[src/rtl/lane_merge_buffer_pkg.sv]
// Shared definitions for the lane merge buffer: size defaults, lane ids,
// arbiter grant encoding and the occupancy-width helper.
// Optional feature macro: ALMOST_FULL_EN (adds almost-full defaults).
package lane_merge_buffer_pkg;

  localparam int unsigned WIDTH_DEF = 8;
  localparam int unsigned DEPTH_DEF = 4;
`ifdef ALMOST_FULL_EN
  localparam int unsigned AF_THRESH_DEF = 3;
`endif

  localparam logic LANE0 = 1'b0;
  localparam logic LANE1 = 1'b1;

  // Arbiter decision for one cycle.
  typedef enum logic [1:0] {
    GRANT_NONE = 2'b00,
    GRANT_L0   = 2'b01,
    GRANT_L1   = 2'b10
  } grant_e;

  // Occupancy counter must represent 0..DEPTH inclusive.
  function automatic int unsigned occ_width(input int unsigned depth);
    return $clog2(depth) + 1;
  endfunction

endpackage

[src/rtl/lane_merge_buffer_lane_fifo.sv]
// lane_fifo: one per-lane buffer with storage, wrapping pointers, occupancy
// counter, registered status flags and a sticky overflow flag.
// A push into a full FIFO is still accepted when a pop happens on the same
// edge. Optional feature macro: ALMOST_FULL_EN (almostFull output).
module lane_fifo
  import lane_merge_buffer_pkg::*;
#(
  parameter int unsigned WIDTH = WIDTH_DEF,
  parameter int unsigned DEPTH = DEPTH_DEF
`ifdef ALMOST_FULL_EN
  , parameter int unsigned AF_THRESH = AF_THRESH_DEF
`endif
) (
  input  logic             clk,
  input  logic             reset,
  input  logic             push,
  input  logic [WIDTH-1:0] data,
  input  logic             pop,
  output logic [WIDTH-1:0] q,
  output logic             empty,
  output logic             full,
  output logic             overflow
`ifdef ALMOST_FULL_EN
  , output logic           almostFull
`endif
);

  localparam int unsigned PW = $clog2(DEPTH);
  localparam int unsigned OW = occ_width(DEPTH);
  localparam logic [PW-1:0] PTR_ONE   = PW'(1);
  localparam logic [OW-1:0] CNT_ONE   = OW'(1);
  localparam logic [OW-1:0] CNT_ZERO  = OW'(0);
  localparam logic [OW-1:0] CNT_FULL  = OW'(DEPTH);
`ifdef ALMOST_FULL_EN
  localparam logic [OW-1:0] CNT_AF    = OW'(AF_THRESH);
`endif

  logic [WIDTH-1:0] mem_q [DEPTH];
  logic [PW-1:0]    wr_ptr_q, wr_ptr_d;
  logic [PW-1:0]    rd_ptr_q, rd_ptr_d;
  logic [OW-1:0]    count_q, count_d;
  logic             empty_q, empty_d;
  logic             full_q, full_d;
  logic             ovf_q, ovf_d;
  logic             accept_s;
  logic             pop_s;
`ifdef ALMOST_FULL_EN
  logic             af_q, af_d;
`endif

  // Push/pop qualification, pointer and occupancy next state, flag next state.
  always_comb begin
    pop_s    = pop & ~empty_q;
    accept_s = push & (~full_q | pop_s);
    wr_ptr_d = wr_ptr_q;
    rd_ptr_d = rd_ptr_q;
    count_d  = count_q;
    if (accept_s) begin
      wr_ptr_d = wr_ptr_q + PTR_ONE;
    end else begin
      wr_ptr_d = wr_ptr_q;
    end
    if (pop_s) begin
      rd_ptr_d = rd_ptr_q + PTR_ONE;
    end else begin
      rd_ptr_d = rd_ptr_q;
    end
    case ({accept_s, pop_s})
      2'b10:   count_d = count_q + CNT_ONE;
      2'b01:   count_d = count_q - CNT_ONE;
      default: count_d = count_q;
    endcase
    ovf_d   = ovf_q | (push & ~accept_s);
    empty_d = (count_d == CNT_ZERO);
    full_d  = (count_d == CNT_FULL);
`ifdef ALMOST_FULL_EN
    af_d    = (count_d >= CNT_AF);
`endif
  end

  // Pointer, occupancy and flag registers.
  always_ff @(posedge clk) begin
    if (reset) begin
      wr_ptr_q <= '0;
      rd_ptr_q <= '0;
      count_q  <= CNT_ZERO;
      empty_q  <= 1'b1;
      full_q   <= 1'b0;
      ovf_q    <= 1'b0;
`ifdef ALMOST_FULL_EN
      af_q     <= 1'b0;
`endif
    end else begin
      wr_ptr_q <= wr_ptr_d;
      rd_ptr_q <= rd_ptr_d;
      count_q  <= count_d;
      empty_q  <= empty_d;
      full_q   <= full_d;
      ovf_q    <= ovf_d;
`ifdef ALMOST_FULL_EN
      af_q     <= af_d;
`endif
    end
  end

  // Storage array; the slot being read on a full push+pop is overwritten
  // only at the edge, so the popped word is the old one.
  always_ff @(posedge clk) begin
    if (reset) begin
      for (int i = 0; i < int'(DEPTH); i++) begin
        mem_q[i] <= '0;
      end
    end else if (accept_s) begin
      mem_q[wr_ptr_q] <= data;
    end else begin
      mem_q[wr_ptr_q] <= mem_q[wr_ptr_q];
    end
  end

  assign q        = mem_q[rd_ptr_q];
  assign empty    = empty_q;
  assign full     = full_q;
  assign overflow = ovf_q;
`ifdef ALMOST_FULL_EN
  assign almostFull = af_q;
`endif

endmodule

[src/rtl/lane_merge_buffer.sv]
// lane_merge_buffer: buffers two input lanes in lane_fifo instances and
// merges them round-robin into a registered valid/ready output stage.
// Optional feature macro: ALMOST_FULL_EN (almostFull0/1 ports).
module lane_merge_buffer
  import lane_merge_buffer_pkg::*;
#(
  parameter int unsigned WIDTH = WIDTH_DEF,
  parameter int unsigned DEPTH = DEPTH_DEF
`ifdef ALMOST_FULL_EN
  , parameter int unsigned AF_THRESH = AF_THRESH_DEF
`endif
) (
  input  logic             clk,
  input  logic             reset,
  input  logic [WIDTH-1:0] dataIn0,
  input  logic             validIn0,
  input  logic [WIDTH-1:0] dataIn1,
  input  logic             validIn1,
  input  logic             readyIn,
  output logic [WIDTH-1:0] dataOut,
  output logic             validOut,
  output logic             laneOut,
  output logic             empty0,
  output logic             empty1,
  output logic             full0,
  output logic             full1,
  output logic             overflow0,
  output logic             overflow1
`ifdef ALMOST_FULL_EN
  , output logic           almostFull0
  , output logic           almostFull1
`endif
);

  logic [WIDTH-1:0] q0_s, q1_s;
  logic             pop0_s, pop1_s;
  logic             load_s;
  grant_e           grant_s;

  logic [WIDTH-1:0] data_q, data_d;
  logic             valid_q, valid_d;
  logic             lane_q, lane_d;
  logic             rr_q, rr_d;

  lane_fifo #(
    .WIDTH (WIDTH),
    .DEPTH (DEPTH)
`ifdef ALMOST_FULL_EN
    , .AF_THRESH (AF_THRESH)
`endif
  ) u_fifo0 (
    .clk      (clk),
    .reset    (reset),
    .push     (validIn0),
    .data     (dataIn0),
    .pop      (pop0_s),
    .q        (q0_s),
    .empty    (empty0),
    .full     (full0),
    .overflow (overflow0)
`ifdef ALMOST_FULL_EN
    , .almostFull (almostFull0)
`endif
  );

  lane_fifo #(
    .WIDTH (WIDTH),
    .DEPTH (DEPTH)
`ifdef ALMOST_FULL_EN
    , .AF_THRESH (AF_THRESH)
`endif
  ) u_fifo1 (
    .clk      (clk),
    .reset    (reset),
    .push     (validIn1),
    .data     (dataIn1),
    .pop      (pop1_s),
    .q        (q1_s),
    .empty    (empty1),
    .full     (full1),
    .overflow (overflow1)
`ifdef ALMOST_FULL_EN
    , .almostFull (almostFull1)
`endif
  );

  // Round-robin arbitration over the registered (pre-edge) FIFO state,
  // so a word pushed this cycle is never granted in the same cycle.
  always_comb begin
    grant_s = GRANT_NONE;
    load_s  = ~valid_q | readyIn;
    if (load_s) begin
      if (~empty0 & ~empty1) begin
        grant_s = (rr_q == LANE0) ? GRANT_L0 : GRANT_L1;
      end else if (~empty0) begin
        grant_s = GRANT_L0;
      end else if (~empty1) begin
        grant_s = GRANT_L1;
      end else begin
        grant_s = GRANT_NONE;
      end
    end else begin
      grant_s = GRANT_NONE;
    end
    pop0_s = (grant_s == GRANT_L0);
    pop1_s = (grant_s == GRANT_L1);
  end

  // Output stage next state: load granted word, drain to idle, or hold.
  always_comb begin
    data_d  = data_q;
    valid_d = valid_q;
    lane_d  = lane_q;
    rr_d    = rr_q;
    case (grant_s)
      GRANT_L0: begin
        data_d  = q0_s;
        valid_d = 1'b1;
        lane_d  = LANE0;
        rr_d    = LANE1;
      end
      GRANT_L1: begin
        data_d  = q1_s;
        valid_d = 1'b1;
        lane_d  = LANE1;
        rr_d    = LANE0;
      end
      default: begin
        if (load_s) begin
          valid_d = 1'b0;
        end else begin
          valid_d = valid_q;
        end
      end
    endcase
  end

  // Output register and round-robin pointer.
  always_ff @(posedge clk) begin
    if (reset) begin
      data_q  <= '0;
      valid_q <= 1'b0;
      lane_q  <= LANE0;
      rr_q    <= LANE0;
    end else begin
      data_q  <= data_d;
      valid_q <= valid_d;
      lane_q  <= lane_d;
      rr_q    <= rr_d;
    end
  end

  assign dataOut  = data_q;
  assign validOut = valid_q;
  assign laneOut  = lane_q;

endmodule

[config.mk]
export PLATFORM = ihp-sg13g2
export DESIGN_NAME = lane_merge_buffer
export DESIGN_NICKNAME = d
export VERILOG_FILES = /design/src/rtl/lane_merge_buffer_pkg.sv /design/src/rtl/lane_merge_buffer_lane_fifo.sv /design/src/rtl/lane_merge_buffer.sv
export SDC_FILE = /design/constraint.sdc
export NUM_CORES = 1
export LEC_CHECK = 0
export BUFFER_PORTS_ARGS = -buffer_cell sg13g2_buf_2
export CORE_MARGIN = 20
export CORE_UTILIZATION = 40
export CTS_CLUSTER_DIAMETER = 150
export DETAILED_ROUTE_END_ITERATION = 16
export PLACE_DENSITY_LB_ADDON = 0.25
export SLEW_MARGIN = 0
export SYNTH_ARGS = -nofsm -noshare
export SYNTH_HDL_FRONTEND = slang
export SYNTH_SLANG_ARGS = --single-unit
export TNS_END_PERCENT = 1
[constraint.sdc]
create_clock -name clk -period 2.9 [get_ports clk]
set_input_delay 0.145 -clock clk [delete_from_list [all_inputs] [get_ports clk]]
set_output_delay 0.145 -clock clk [all_outputs]
set_load 0.01 [all_outputs]
Word-level counts from Yosys, hierarchy flattened
Memory sizes are Yosys's and may differ from the RTL's. A register that Yosys moved wholly into a read port is not among the register bits.
Cells that the tools add are included.
W data, S select, Z words.
{ "word_totals": {"register_bits": 31, "mem_bits_rw": 64, "output_inout_bits": 16, "memories": 2} }
{ "mem_list": {"columns": ["memory", "words", "word_bits", "rd", "rd_clocked_by_memory_dff", "wr", "line_no", "text"], "rows": [
  ["u_fifo0.mem_q", 4, 8, 1, 1, 4, "lane_merge_buffer_lane_fifo.sv:38", "logic [WIDTH-1:0] mem_q [DEPTH];"],
  ["u_fifo1.mem_q", 4, 8, 1, 1, 4, "lane_merge_buffer_lane_fifo.sv:38", null]
]} }
{ "op_classes": {"n_addsub": 8, "n_eq_ne": 10, "n_mux": 38, "n_bitwise": 21, "n_reduce_logical": 9} }
{ "ops": {"columns": ["cell", "count"], "rows": [
  ["$mux W8", 4],
  ["$mux W2", 11],
  ["$mux W1", 18],
  ["$pmux W8 S2", 1],
  ["$reduce_or A8 Y1", 2],
  ["$pmux W3 S2", 2],
  ["$add A2 B1 Y2 const B", 4],
  ["$and A1 B1 Y1", 7],
  ["$not A1 Y1", 7],
  ["$or A1 B1 Y1", 7],
  ["$add A3 B1 Y3 const B", 2],
  ["$eq A2 B1 Y1 const B", 3],
  ["$eq A2 B2 Y1 const B", 3],
  ["$eq A3 B3 Y1 const B", 2],
  ["$logic_not A3 Y1", 2],
  ["$sub A3 B1 Y3 const B", 2],
  ["$pmux W1 S2", 2],
  ["$reduce_and A2 Y1", 2],
  ["$reduce_bool A2 Y1", 2],
  ["$ne A0 B0 Y1", 2],
  ["$reduce_or A2 Y1", 1]
]} }

Depth between registers and ports, before layout
{ "depth": {"depth_word": 15, "depth_mapped": 8, "mapped_depth_nobuf": 5} }

Hierarchy
From an unflattened synthesis, not the netlist that was laid out.
{ "unflattened": {"cells_unflattened": 437, "hier_area_um2": 9208.0} }
{ "modules_own_cells": {"columns": ["mod", "n_inst", "cells_each", "area_each_um2"], "rows": [
  ["lane_fifo at u_fifo1", 1, 187, 4040.6],
  ["lane_fifo at u_fifo0", 1, 188, 4022.5],
  ["lane_merge_buffer", 1, 62, 1144.9]
]} }

Worst setup path after synthesis
No wires, ideal clock.
{ "synth_timing": {"path_type": "register to register", "start": "register u_fifo0.empty_q, in the netlist u_fifo0.empty", "end": "memory u_fifo1.mem_q[1][0] (netlist name)", "arrival_time_ps": 1068, "required_time_ps": 2778, "setup_slack_ps": 1711, "stages_incl_launch_ff": 8, "synth_period_minus_slack_ps": 1189, "cell_sequence": "dfrbpq_1 > nor2_2 > or3_1 > buf_8 > and2_2 > nor4_2 > buf_8 > mux2_1"} }
{ "synth_rtl": {"columns": ["element", "line_no", "text"], "rows": [
  ["start, declared", "lane_merge_buffer_lane_fifo.sv:42", "logic empty_q, empty_d;"],
  ["start signal, assigned", "lane_merge_buffer_lane_fifo.sv:97", "empty_q <= empty_d;"],
  ["end, declared", "lane_merge_buffer_lane_fifo.sv:38", null]
]} }

==> run summary <==
Final worst clock skew: 0.004094 ns
Clk pin slew, worst setup/hold paths: 0.03 ns
# IOs: 37
Delay of the slowest cell on the worst path: 0.62 ns
Main flop type after synthesis: dfrbpq_1
CP Capture Type: flip-flop
P per Cell Area: 354.2 mW/mm2
First-pass GRT wire length: 24.01 mm
Synth area leader: dfrbpq_1
RSZ-0062 raised after global routing: no
Post-Route WL: 15.18 mm
Row cnt: 39
Hold Crit Class: primary input to flip-flop
Clock Sinks: 99
CTS buffer count: 17
Status: finished, violations left
Tightest Pin Transition: 0.7504 ns
Fin Hold WS: 0.04301 ns
Cell chain of the critical path: nor2b_2, nor3_2, buf_1, a221oi_1, nand2_1, o21ai_1
Routed Antenna Nets: 0
WL Metal3: 6.855 mm
Register area share after synthesis: 0.5371
Stages on the worst setup path: 6
Worst setup path start: validOut
Mean post-synth cell area: 19.67 um2
Req. time, crit path: 3.05 ns
Synthesis warning total: 1
Post-CTS sizing: 0
Slew HR: 0.7007
Top-area cell type share of the netlist area: 0.5371
Die width: 190.3 um
Max Buffers Root-to-Sink: 2
Post-CTS Hold Buffers: 0
Crit-path slowest cell: a221oi_1
Critical path buffers and inverters: 1
Post-synthesis cell area: 0.009030 mm2
Number of buffers added on ports: 36
Commonest cells in the netlist: dfrbpq_1, nand2_1, nor2b_1, mux2_1, inv_1
Antenna violations before repair: 0
F_max: 602.1 MHz
CP Capture Point: u_fifo0.mem_q[3][1]
Top Metal Used: Metal4
Area delta synth->final: 17.64%
R2R cell count: 6
CP Max Fanout: 8
First-iteration detailed-routing DRC count: 129
Critical path class: flip-flop to flip-flop
Cells after Synth: 459
Starting Density: 0.4090
Worst EP arrival: 1.81 ns
CTS tree: done
Gr usage total: 0.05834
Crit path time final: 1.661 ns
Setup violators final: 0
Wire per inst: 24.80 um
Share of cells above drive strength 1: 0.1127
Reg2reg start: validOut
Initial DRT Pass Iterations: 4
Metal4 Routed Length: 149 um
Largest net degree at the start of global routing: 17
Final slew viol count: 0
Fillers: 1293
Failing checks: fanout limit
Period utilization: 0.5727
Ant. Diodes: 0
Num tapcells: 0
Clk root buf: buf_8
Worst reg-to-reg setup slack: 1.24 ns
Synth Register Bits: 99
Vias per cell: 5.637
H-tree depth: 4
Count leader, synth: dfrbpq_1
Pins over their fanout limit: 1
Die area: 0.03620 mm2
Pleak: 765.5 nW
Clock Latency Late Sink: 0.30 ns
Via count: 3450
Postcts setup bufs: 0
Core footprint: 0.02208 mm2
Total Neg Setup Slack: 0 ns
Maximum vdd drop: 2.905 mV
Vias in the first global route: 3684
CP top delay family: compound AO/OA/AOI/OAI gates
Setup crit start kind: flip-flop
GPL Wtd Cong: 0.4844
Synth cell types: 39
Worst flop-to-flop path endpoint: u_fifo0.mem_q[3][1]
Chip height: 190.3 um
Number of nets in the layout: 622
Post-detail-place hpwl: 11.26 mm
GR Overflow Total: 0
Maxcap violations: 0
DRC violations left: 0
Metal2 WL: 8.174 mm
Synth top area cells: dfrbpq_1, mux2_1, mux4_1
Fin. Hold Viols: 0
-- metal layers --
metal	global-route usage	vias to the layer above
Metal2	0.1438	1539
Metal4	0	0
Metal3	0.09493	41
Metal1	-	1870
Metal5	0	-
-- worst reg2reg max path, stage delays in order (launching register included) --
cell	delay [ns]
dfrbpq_1	0.19
nor2b_2	0.19
nor3_2	0.09
buf_1	0.17
a221oi_1	0.62
nand2_1	0.18
o21ai_1	0.06
-- per-stage QoR --
| stage | setup WS (ns) | utilization | power [W] | instance area [um2] | std cells |
|---|---|---|---|---|---|
| floorplan | 1.711 | - | 0.002429 | 9742 | 557 |
| global placement | 1.352 | 0.4440 | 0.002513 | 9803 | 582 |
| detailed placement | 1.277 | 0.4440 | 0.002524 | 9803 | 582 |
| CTS | 1.257 | 0.4812 | 0.003790 | 10620 | 612 |
| global route | 1.114 | 0.4812 | 0.003886 | 10620 | 612 |
| finish | 1.239 | 0.4812 | 0.003763 | 10620 | 612 |
-- cell type report --
cell class,instances,area [um2],share of cell area
flip-flops and latches,99,4850,0.4565
multi-input cells,299,3600,0.3389
clock buffers,17,749.3,0.07054
tie cells,99,718.5,0.06763
repair buffers,59,493.5,0.04646
inverters,26,141.5,0.01332
clock inverters,13,70.76,0.006661
-- flip-flops by register name (all words and copies together), names as in the netlist, 2 cells and up, named ones only --
name / flops
dataOut: 8
u_fifo1.count_q: 3
u_fifo1.wr_ptr_q: 2
u_fifo0.mem_q: 32
u_fifo0.count_q: 3
u_fifo1.mem_q: 32
u_fifo0.wr_ptr_q: 2
u_fifo0.rd_ptr_q: 2
u_fifo1.rd_ptr_q: 2
-- cells by family after synthesis --
group / count (synthesis) / share of synthesized area
buf+inv: 60 / 0.06350
xor+xnor: 8 / 0.01286
flops: 99 / 0.5371
other cells: 1 / 0.0008037
mux: 51 / 0.1380
compound gates: 73 / 0.08253
simple gates: 167 / 0.1652
-- worst min-delay path by stage --
stage	depth (start not counted)	slack (ns)	endpoint	from
2_1_floorplan	2	0.25	u_fifo1.mem_q[2][0]	dataIn1[0]
3_3_place_gp	2	0.27	u_fifo0.mem_q[3][0]	u_fifo0.mem_q[3][0]
3_5_place_dp	2	0.28	u_fifo0.mem_q[1][6]	u_fifo0.mem_q[1][6]
4_1_cts	3	0.03	u_fifo1.overflow	validIn1
5_1_grt	3	0.03	u_fifo1.overflow	validIn1
6_report	3	0.04	u_fifo1.mem_q[2][6]	dataIn1[6]
-- cell usage in the layout, fill, tap and decap left out, drive strengths merged, types with 12 or more instances in the layout --
cell type and n:
nor2b 36, buf 76, a21oi 28, tiehi 99, nand2b 13, nand2 44
mux2 35, dfrbpq 99, o21ai 22, inv 39, mux4 16, a22oi 12
nor3 18, nor2 26
-- where the power goes --
part / internal (W) / switching (W)
Clock: 0.000839 / 0.000417
Sequential: 0.00200 / 0.0000833
Combinational: 0.000229 / 0.000198
Total: 0.00306 / 0.000698
Power figures use the tool's default switching activity.
